[config.mk]
export PLATFORM = ihp-sg13g2
export DESIGN_NAME = run_length_cnt
export DESIGN_NICKNAME = d
export VERILOG_FILES = /design/src/rtl/custom_instr_pkg.sv /design/src/rtl/run_chunk_scan.sv /design/src/rtl/run_length_cnt.sv
export SDC_FILE = /design/constraint.sdc
export NUM_CORES = 1
export LEC_CHECK = 0
export CAP_MARGIN = 20
export CORE_MARGIN = 24
export CORE_UTILIZATION = 45
export CTS_CLUSTER_DIAMETER = 40
export DETAILED_ROUTE_END_ITERATION = 10
export DONT_BUFFER_PORTS = 1
export SYNTH_ARGS = -nofsm -noshare
export SYNTH_HDL_FRONTEND = slang
export SYNTH_SLANG_ARGS = --single-unit
[constraint.sdc]
create_clock -name clk_i -period 3.4 [get_ports clk_i]
set_input_delay 0.68 -clock clk_i [delete_from_list [all_inputs] [get_ports clk_i]]
set_output_delay 0.68 -clock clk_i [all_outputs]
set_load 0.02 [all_outputs]
[src/rtl/custom_instr_pkg.sv]
`default_nettype none
// ============================================================================
// Module      : custom_instr_pkg
// Description : Shared types and constants for the custom-instruction
//               datapath units (run-length counter FSM states, scan
//               direction encodings).
// Ports       : none (package)
// Revision    : 1.0 - initial release
// ============================================================================
package custom_instr_pkg;

    // Run-length counter FSM states
    typedef enum logic [1:0] {
        RLC_IDLE = 2'd0,
        RLC_EXEC = 2'd1,
        RLC_DONE = 2'd2
    } rlc_state_e;

    // Scan direction encodings
    localparam logic RLC_DIR_LSB = 1'b0;
    localparam logic RLC_DIR_MSB = 1'b1;

endpackage : custom_instr_pkg
`default_nettype wire

[src/rtl/run_chunk_scan.sv]
`default_nettype none
// ============================================================================
// Module      : run_chunk_scan
// Description : Combinational chunk scanner. Starting at bit pos_i of word_i
//               and stepping in direction dir_i, counts how many consecutive
//               bits equal t_i, examining at most min(CHUNK, avail_i) bits.
// Ports       : word_i  - latched operand word
//               pos_i   - current scan position (IDXW+1 bits)
//               dir_i   - 0 = toward LSB, 1 = toward MSB
//               t_i     - target bit value
//               avail_i - bits left before the word edge (IDXW+1 bits)
//               n_o     - number of matching bits found in this chunk
// Revision    : 1.0 - initial release
// ============================================================================
module run_chunk_scan
    import custom_instr_pkg::*;
#(
    parameter int XLEN  = 32,
    parameter int CHUNK = 8
) (
    input  logic [XLEN-1:0]          word_i,
    input  logic [$clog2(XLEN):0]    pos_i,
    input  logic                     dir_i,
    input  logic                     t_i,
    input  logic [$clog2(XLEN):0]    avail_i,
    output logic [$clog2(XLEN):0]    n_o
);

    localparam int IDXW = $clog2(XLEN);
    localparam int CW   = IDXW + 1;

    logic          run;
    logic [CW-1:0] p;
    logic [CW-1:0] cnt;

    // The run flag drops at the first mismatch or when the word edge is
    // reached; positions past the edge are never allowed to contribute
    // because the avail_i check short-circuits the bit comparison.
    always_comb begin
        cnt = '0;
        run = 1'b1;
        p   = '0;
        for (int i = 0; i < CHUNK; i++) begin
            p = (dir_i == RLC_DIR_MSB) ? (pos_i + CW'(i)) : (pos_i - CW'(i));
            if (run && (CW'(i) < avail_i) && (word_i[p[IDXW-1:0]] == t_i)) begin
                cnt = cnt + CW'(1);
            end else begin
                run = 1'b0;
            end
        end
    end

    assign n_o = cnt;

endmodule : run_chunk_scan
`default_nettype wire

[src/rtl/run_length_cnt.sv]
`default_nettype none
// ============================================================================
// Module      : run_length_cnt
// Description : Multi-cycle custom-instruction unit returning the length of
//               the run of bits in rs0 equal to rs0[idx], counted from idx
//               inclusive. Scans CHUNK bits per cycle; start/done handshake.
//               Optional macro RUN_CNT_BOTH_DIR_EN adds the dir_i port and
//               MSB-ward scanning; without it the scan is toward LSB only.
// Ports       : clk_i   - clock
//               rst_ni  - asynchronous active-low reset
//               start_i - start request, sampled only in IDLE
//               rs0_i   - operand to scan
//               rs1_i   - start index (low IDXW bits, clipped to XLEN-1)
//               dir_i   - scan direction (RUN_CNT_BOTH_DIR_EN only)
//               busy_o  - high in EXEC and DONE
//               done_o  - one-cycle pulse, result valid
//               rd_o    - run length, held until next result
// Revision    : 1.0 - initial release
// ============================================================================
module run_length_cnt
    import custom_instr_pkg::*;
#(
    parameter int XLEN  = 32,
    parameter int CHUNK = 8
) (
    input  logic            clk_i,
    input  logic            rst_ni,
    input  logic            start_i,
    input  logic [XLEN-1:0] rs0_i,
    input  logic [XLEN-1:0] rs1_i,
`ifdef RUN_CNT_BOTH_DIR_EN
    input  logic            dir_i,
`endif
    output logic            busy_o,
    output logic            done_o,
    output logic [XLEN-1:0] rd_o
);

    localparam int IDXW = $clog2(XLEN);
    localparam int CW   = IDXW + 1;

    rlc_state_e      state_q, state_d;
    logic [XLEN-1:0] word_q,  word_d;
    logic [CW-1:0]   pos_q,   pos_d;
    logic            dir_q,   dir_d;
    logic            t_q,     t_d;
    logic [CW-1:0]   acc_q,   acc_d;
    logic [CW-1:0]   rem_q,   rem_d;
    logic [XLEN-1:0] rd_q,    rd_d;

    logic [IDXW-1:0] idx_raw;
    logic [IDXW-1:0] idx;
    logic            dir_in;
    logic [CW-1:0]   avail;
    logic [CW-1:0]   n;
    logic            unused_rs1;

    assign idx_raw    = rs1_i[IDXW-1:0];
    assign unused_rs1 = ^rs1_i[XLEN-1:IDXW];

    // Clipping only matters when XLEN is not a power of two.
    generate
        if (XLEN == (1 << IDXW)) begin : g_idx_pow2
            assign idx = idx_raw;
        end else begin : g_idx_clip
            assign idx = (idx_raw > IDXW'(XLEN-1)) ? IDXW'(XLEN-1) : idx_raw;
        end
    endgenerate

`ifdef RUN_CNT_BOTH_DIR_EN
    assign dir_in = dir_i;
`else
    assign dir_in = RLC_DIR_LSB;
`endif

    assign avail = (rem_q < CW'(CHUNK)) ? rem_q : CW'(CHUNK);

    run_chunk_scan #(
        .XLEN  (XLEN),
        .CHUNK (CHUNK)
    ) u_scan (
        .word_i  (word_q),
        .pos_i   (pos_q),
        .dir_i   (dir_q),
        .t_i     (t_q),
        .avail_i (avail),
        .n_o     (n)
    );

    always_comb begin
        state_d = state_q;
        word_d  = word_q;
        pos_d   = pos_q;
        dir_d   = dir_q;
        t_d     = t_q;
        acc_d   = acc_q;
        rem_d   = rem_q;
        rd_d    = rd_q;

        unique case (state_q)
            RLC_IDLE: begin
                if (start_i) begin
                    word_d  = rs0_i;
                    dir_d   = dir_in;
                    t_d     = rs0_i[idx];
                    pos_d   = {1'b0, idx};
                    acc_d   = '0;
                    rem_d   = (dir_in == RLC_DIR_MSB) ? (CW'(XLEN) - {1'b0, idx})
                                                      : ({1'b0, idx} + CW'(1));
                    state_d = RLC_EXEC;
                end
            end
            RLC_EXEC: begin
                acc_d = acc_q + n;
                rem_d = rem_q - n;
                pos_d = (dir_q == RLC_DIR_MSB) ? (pos_q + n) : (pos_q - n);
                // A full chunk of matches with bits still left means the run
                // may continue; anything shorter ends the scan.
                if ((n == CW'(CHUNK)) && (rem_d != '0)) begin
                    state_d = RLC_EXEC;
                end else begin
                    rd_d    = XLEN'(acc_d);
                    state_d = RLC_DONE;
                end
            end
            RLC_DONE: begin
                state_d = RLC_IDLE;
            end
            default: begin
                state_d = RLC_IDLE;
            end
        endcase
    end

    always_ff @(posedge clk_i or negedge rst_ni) begin
        if (!rst_ni) begin
            state_q <= RLC_IDLE;
            word_q  <= '0;
            pos_q   <= '0;
            dir_q   <= 1'b0;
            t_q     <= 1'b0;
            acc_q   <= '0;
            rem_q   <= '0;
            rd_q    <= '0;
        end else begin
            state_q <= state_d;
            word_q  <= word_d;
            pos_q   <= pos_d;
            dir_q   <= dir_d;
            t_q     <= t_d;
            acc_q   <= acc_d;
            rem_q   <= rem_d;
            rd_q    <= rd_d;
        end
    end

    assign busy_o = (state_q != RLC_IDLE);
    assign done_o = (state_q == RLC_DONE);
    assign rd_o   = rd_q;

endmodule : run_length_cnt
`default_nettype wire
* Yosys cells after proc, flatten, opt, wreduce, memory -nomap -nowiden
Cells that the tools add are included.
Storage, ports and cells: logic and storage cells 122, flip-flop bits (word level) 59, memories 0, output and inout bits 34, bits in read-only memories 0, RAM bits 0, bits of input ports 67, latch bits 0
Operators by class: reductions and logical operators 23, $mul 0, add/sub/neg operators 18, multiplexer cells 43, div/mod/pow operators 0, order comparisons 18, eq/ne operators 12, bitwise operators 1, shifts and indexed selects 0
Operators by type and width (count):
- $mux 6 | 11
- $lt 5x6->1 const B | 9
- $bmux 1 s5 | 9
- $add 6x1->6 const B | 7
- $pmux 6 s2 | 3
- $lt 3x6->1 const A | 4
- $sub 5x3->5 const B | 4
- $mux 1 | 17
- $logic_and 1x1->1 | 16
- $lt 1x6->1 const A | 2
- $lt 2x6->1 const A | 2
- $sub 6x6->6 | 2
- $sub 5x2->5 const B | 2
- $eq 1x1->1 | 8
- $add 5x1->6 const B | 1
- $add 6x6->6 | 1
- $eq 6x4->1 const B | 1
- $lt 6x4->1 const B | 1
- $reduce_and 2->1 | 3
- $reduce_bool 6->1 | 1
- $sub 5x1->5 const B | 1
- $mux 2 | 2
- $pmux 2 s2 | 1
- $reduce_bool 2->1 | 2
- other kinds (5) | 5

* Longest topological paths before layout
Gate-level depths: netlist of the first run.
word-level depth 31, depth in mapped cells 20, depth with buffers taken out 13

* Cells and area by module
From an unflattened synthesis of the first run, not the netlist that was laid out.
Second synthesis, totals: cells, all modules 658, area total of the unflattened synthesis 10696.6 µm²
By module, submodules not included:
- run_length_cnt | instances 1, cells each 360, area each 6375.5 µm²
- run_chunk_scan | instances 1, cells each 298, area each 4321.1 µm²

* Least setup slack after synthesis of the first run
Ideal clock, no wire load.
kind register to register, start point reg pos_q[0], end point reg rd_q[0], in the netlist rd_o[0], setup time 0.122 ns, stages on the path, launching flop included 19, slack 0.897 ns, arrival 2.381 ns, path through dfrbpq_1 -> buf_16 -> buf_8 -> buf_4 -> mux4_1 -> a21oi_1 -> nor3_1 -> a221oi_1 -> mux2_1 -> buf_2 -> or4_1 -> a221oi_1 -> buf_4 -> nor2_2 -> a21oi_1 -> mux2_1 -> a22oi_1 -> buf_4 -> mux2_1
On the way: word-level cells in the longest chain between the ends 31
Ends and longest elaborated chain:
- start: declaration | line run_length_cnt.sv:44 | logic [CW-1:0] pos_q, pos_d;
- start signal: assignment | line run_length_cnt.sv:148 | pos_q <= pos_d;
- branches (longest 25 deep; another with $add 6x1->6)
- $mux 6 (*) | line run_chunk_scan.sv:45 | if (run && (CW'(i) < avail_i) && (word_i[p[IDXW-1:0]] == t_i)) begin
- $sub 6x6->6 | line run_length_cnt.sv:115 | rem_d = rem_q - n;
- $reduce_bool 6->1 | line run_length_cnt.sv:119 | if ((n == CW'(CHUNK)) && (rem_d != '0)) begin
- $logic_and 1x1->1 | line run_length_cnt.sv:119
- $not 1->1 (no line)
- $reduce_and 2->1 (no line)
- end signal: assignment | line run_length_cnt.sv:153 | rd_q <= rd_d;
- end: declaration | line run_length_cnt.sv:49 | logic [XLEN-1:0] rd_q, rd_d;
Every way passes the cells marked *. The select of a mux whose other input is x is not followed. A chain may end at the register's enable or synchronous reset.

* Worst setup path in the final report of the first run
start point reg pos_q[1], end point reg rd_q[5], in the netlist rd_o[5]
Same word-level chain as after synthesis.

==> flow_summary_export.csv, run 1 <==
group,metric,value,unit
cts,clockRootBuffer,"buf_8",
drt,ant_nets,0,
timing,finClkSkew,9.96,ps
finish,final_cell_mix,"mux2_1 (79), buf_1 (71), dfrbpq_1 (58)",
cts,clk_latency,300,ps
die,die_area,41900,um^2
timing,final.setup.tns,0,ps
placement,dp_slack,182,ps
critical_path,path_common_cell,"mux2_1",
status,outcome,"finished, violations left",
timing,fin_ws,246,ps
synth,netlist_area,11100,um^2
critical_path,crit_path_cell_trace,"buf_1 > buf_1 > mux2_1 > mux2_1 > nor2_1 > o21ai_1 > a221oi_1 > mux2_1 > or4_1 > a221oi_1 > buf_2 > buf_1 > xor2_1 > nand3b_1 > nor3_1 > a22oi_1 > buf_2 > mux2_1",
timing,fin_crit,3150,ps
critical_path,max_stage_delay,290,ps
timing,final-hold-violation-count,0,
global_routing,antenna_found_initial,0,
drt,routed_wl,25300,um
global_routing,grt-ovfl-total,0,
cts,cts_buffer_depth,2,
timing,drv_fanout,1,
die,die_y,205,um
drt,wl_metal2,12600,um
synth,synth_top_area_share,25.7,%
critical_path,start_kind,"register",
synth,synthXorXnorAreaFrac,2.63,%
drt,drt_iter0_drc,393,
critical_path,arrival,3330,ps
timing,tightestPinTransition,406,ps
synth,ys_warn_count,1,
timing,fmax,317,MHz
timing,rsz0062_at_grt,"no",
finish,drive_above_1_share,4.98,%
drt,vias_per_cell,7.59,
drt,num_vias,5484,
global_routing,grt.total_usage,8.10,%
finish,final_util,48.8,%
timing,setup_viol,0,
synth,synth_comb_area_leader,"multiplexers",
synth,synth_area_leaders,"dfrbpq_1 (26%), mux4_1 (14%), mux2_1 (13%)",
critical_path,crit_buf_inv,5,
drt,remaining_drc_errors,0,
global_routing,grt_max_degree,59,
timing,fin_crit_sh,92.8,%
die,die_w,205,um
finish,layout_commonest_cell,"mux2_1",
worst_hold_path,hold_path_class,"register to register",
timing,slew_violations,0,
run,maxCapViolations,0,
placement,place_hpwl,19900,um
timing,whs,325,ps
cts,cts.sinks,58,
die,initial_core_util,46.7,%
critical_path,critPathTopFamily,"buffers and inverters",
synth,synthSimpleGateAreaFrac,20.8,%
cts,cts_made_buffers,17,
die,rows,40,
critical_path,required,3580,ps
drt,wl_metal4,1380,um
synth,synth_cell_type_count,37,
drt,wl_metal3,11400,um
drt,wl_per_cell,35.1,um
cts,holdBufCountCts,0,
die,coreArea,23700,um^2
synth,synth-compound-area-share,12.5,%
drt,drt_pass1_iterations,5,
cts,clk_pin_slew_worst_paths,30,ps
timing,slew_headroom,83.8,%
finish,layout.nets,786,
critical_path,end_kind,"register",
critical_path,critPathMaxFanout,8,
status,violations,"max-fanout violations",
finish,area_growth,4.35,%
critical_path,path_class,"register to register",
synth,ys_seq_area_share,25.7,%
die,n_tap_cell,0,
synth,ys_ff_latch,58,
global_routing,grt_first_pass_wirelength,39100,um
global_routing,grt_pass1_vias,5420,
finish,diodes,0,
cts,cts_tree,"built",
die,num_io_pins,101,
synth,synth.mux.area_fraction,27.4,%
synth,synth_top_area_cell,"dfrbpq_1",
cts,ctsHtreeMaxLevel,4,
critical_path,cp_slowest_cell,"dfrbpq_1",
placement,io_buffers,0,
synth,avgSynthCellArea,15.6,um^2
synth,synthCells,709,
placement,globalplace.congestion,0.569,
## layer usage
layer | global-route usage (%) | up-vias | part of all wire [%]
Metal4 | 0.336 | 2 | 5.4
Metal3 | 12.7 | 227 | 45
Metal1 | - | 2624 | -
Metal5 | 0 | - | 0.036
Metal2 | 20.3 | 2631 | 50
## stage by stage
stage                     std cells  instance area (um^2)
after floorplan                 734                 11200
after global placement          697                 10700
after detailed placement        697                 10700
after CTS                       720                 11500
after global routing            723                 11500
final                           723                 11500
## cell families (layout without fill, tap and decap cells)
family,after synthesis,count (layout)
compound gates,131,131
xor+xnor,20,20
buf+inv,131,120
flops,58,58
mux,121,121
other cells,1,26
simple gates,247,247
## synth_stat cells
cell and number:
buf_1 79, mux2_1 79, dfrbpq_1 58, o21ai_1 48, mux4_1 42, nor2_1 42
nand2_1 37, a21oi_1 32, nor3_1 29, nand3_1 24, buf_2 23, a221oi_1 17
nor2b_1 17, a21o_1 16, a22oi_1 16, xnor2_1 16, and2_1 15, nand2b_1 15
inv_1 14, or3_1 14, or2_1 12, and3_1 8, nand3b_1 7, nor4_1 7
or4_1 7, buf_4 6, nand4_1 6, buf_8 5, xor2_1 4, buf_16 3
nor2_2 3, and4_1 2, nor3_2 2, a21o_2 1, a21oi_2 1, inv_2 1
tielo 1
## path summary, 6_finish.rpt
path,startpoint,endpoint,slack [ps],cells after the start
worst max-delay path,pos_q[1],rd_o[5],250,18
worst min-delay path,acc_q[0],acc_q[0],320,2
worst max register to register,pos_q[1],rd_o[5],250,18
worst min register to register,acc_q[0],acc_q[0],320,2
max in group asynchronous,rst_ni,word_q[6],2840,0
min in group asynchronous,rst_ni,rem_q[0],490,0
## repair_timing
action	CTS	global route
endpoints found under the setup margin	0	10
setup buffers	0	3
resized for setup	0	3
## layout make-up
class | count | area, um^2
fillers | 1387 | 12100
flip-flops and latches | 58 | 2840
clock inverters | 6 | 32.7
tie cells | 26 | 189
clock buffers | 17 | 749
inverters | 15 | 83.5
repair buffers | 82 | 640
multi-input cells | 519 | 7000
## sequential cells by signal, summed over array words and instances (netlist names)
register and count:
t_q 1, acc_q 6, rd_o 6, pos_q 5, state_q 2, word_q 32, rem_q 6
## tightest hold or removal path, stage by stage (launching register included)
cell      delay (ps)
dfrbpq_1         200
nand2_1           50
o21ai_1           40
Power of run 1 is not shown: default switching activity piles up to over one toggle a cycle in this logic, so the estimate is an artifact.
==> inputs of run 2 (changes only) <==
REMOVE_ABC_BUFFERS = 1   (was not set)
==> run 2 against run 1 <==
  * The run still ends with max-fanout violations unresolved
  * Non-clock buffer count is 3 lower
  * Fmax is 0.38% lower
  * Critical path depth is 2 lower
  * Clock skew is 0.77 ps higher
  * Final cell count is 0.41% lower
  * First-iteration DRC count is 23% higher
  * Sequential cell count stayed put
  * Utilization is 0.069 points lower
  * Die area stayed put
  * Global-route usage is 0.28 points lower
  * Cell area is 0.14% lower
  * Critical endpoint is now rd_o[0]
  * Highest routed layer is now Metal4
==> flow_summary_export.csv, run 2 (synthesis gave the netlist of run 1 again) <==
group,metric,value,unit
status,outcome,"finished, violations left",
status,violations,"max-fanout violations",
worst_hold_path,worstHoldPathCells,2,
critical_path,regToRegEndpoint,"rd_o[0]",
critical_path,worst-r2r-cell-count,16,
finish,diodes,0,
die,die_area,41900,um^2
die,die_w,205,um
cts,ctsHtreeMaxLevel,4,
placement,io_buffers,0,
timing,setup_viol,0,
drt,wl_per_cell,34.4,um
global_routing,grt_pass1_vias,5433,
drt,routed_wl,24800,um
worst_hold_path,hold_path_class,"register to register",
finish,final_cell_mix,"mux2_1 (79), buf_1 (67), dfrbpq_1 (58)",
placement,place_hpwl,19500,um
die,n_tap_cell,0,
drt,wl_metal4,1190,um
cts,clk_pin_slew_worst_paths,30,ps
drt,num_vias,5446,
timing,drv_fanout,1,
timing,finClkSkew,10.7,ps
drt,drt_iter0_drc,483,
cts,cts_made_buffers,17,
placement,globalplace.congestion,0.533,
finish,layout_commonest_cell,"mux2_1",
critical_path,end_kind,"register",
finish,stdcell_count,720,
worst_hold_path,hold_end,"acc_q[5]",
drt,vias_per_cell,7.56,
placement,dp_cells,697,
global_routing,grt_max_degree,59,
cts,cts_tree,"built",
finish,top_register,"word_q",
finish,design_area,11500,um^2
drt,wl_metal2,12200,um
cts,clockRootBuffer,"buf_8",
die,coreArea,23700,um^2
die,die_y,205,um
critical_path,start_kind,"register",
finish,area_growth,4.20,%
timing,fmax,316,MHz
cts,cts_buffer_depth,2,
global_routing,grt-ovfl-total,0,
die,rows,40,
critical_path,r2r_slack,230,ps
worst_hold_path,hp-start,"acc_q[5]",
drt,ant_nets,0,
die,num_io_pins,101,
timing,fin_crit,3170,ps
drt,wl_metal3,11300,um
global_routing,antenna_found_initial,0,
run,maxCapViolations,0,
timing,slew_violations,0,
timing,slew_headroom,81.0,%
timing,fin_crit_sh,93.1,%
critical_path,rr_startpoint,"pos_q[1]",
die,initial_core_util,46.7,%
critical_path,required,3570,ps
placement,placed_area,10700,um^2
critical_path,critPathMaxFanout,8,
finish,layout.nets,783,
critical_path,arrival,3340,ps
finish,drive_above_1_share,5.28,%
timing,rsz0062_at_grt,"no",
global_routing,grt_first_pass_wirelength,38200,um
global_routing,grt.total_usage,7.82,%
drt,remaining_drc_errors,0,
drt,drt_pass1_iterations,5,
cts,cts.sinks,58,
cts,clk_latency,300,ps
finish,largest_register_ffs,32,
timing,tightestPinTransition,477,ps
critical_path,path_class,"register to register",
timing,final-hold-violation-count,0,
==> run 2: critical path, cell delays in order, from the launching register on <==
cell	delay [ps]
dfrbpq_1	300
buf_8	140
buf_1	190
mux2_1	250
mux4_1	240
a21o_1	130
or4_1	240
a221oi_1	160
a22oi_1	170
or2_1	190
a22oi_1	100
a21oi_1	100
a21oi_1	130
mux2_1	200
a22oi_1	80
buf_1	220
mux2_1	210
==> run 2: final cells by class <==
type	count	area [um^2]
repair buffers	79	621
clock buffers	17	749
inverters	15	83.5
tie cells	26	189
flip-flops and latches	58	2840
clock inverters	6	32.7
fillers	1353	12100
multi-input cells	519	7000
==> run 2: worst max-delay path by stage <==
stage | slack [ps] | startpoint | cells past startpoint | to
finish | 230 | pos_q[1] | 16 | rd_o[0]
global route | 10 | pos_q[1] | 17 | rd_o[2]
CTS | 180 | pos_q[1] | 18 | rd_o[2]
detailed placement | 210 | pos_q[1] | 18 | rd_o[2]
global placement | 240 | pos_q[1] | 18 | rd_o[5]
floorplan | -800 | pos_q[0] | 13 | rd_o[0]
==> run 2: timing repair <==
action                     in CTS  in global routing
setup buffers                   0                  0
hold buffers                    0                  0
setup endpoints to repair       0                 10
gates resized for setup         0                  2
==> run 2: per-layer routing <==
metal,global-route usage (%),up-vias,share of wire (%)
Metal5,0,-,0
Metal4,0.115,0,4.8
Metal3,12.6,219,46
Metal2,19.3,2605,49
Metal1,-,2622,-
==> run 2: per-stage QoR <==
step	hold WS [ps]	worst slack [ps]	util [%]	setup TNS [ps]
after global placement	317	242	45.4	0
final	325	234	48.7	0
after floorplan	294	-797	-	-14070
after global routing	350	13.6	48.7	0
after detailed placement	317	212	45.4	0
after CTS	333	184	48.7	0
Power of run 2 is left out for the same reason.
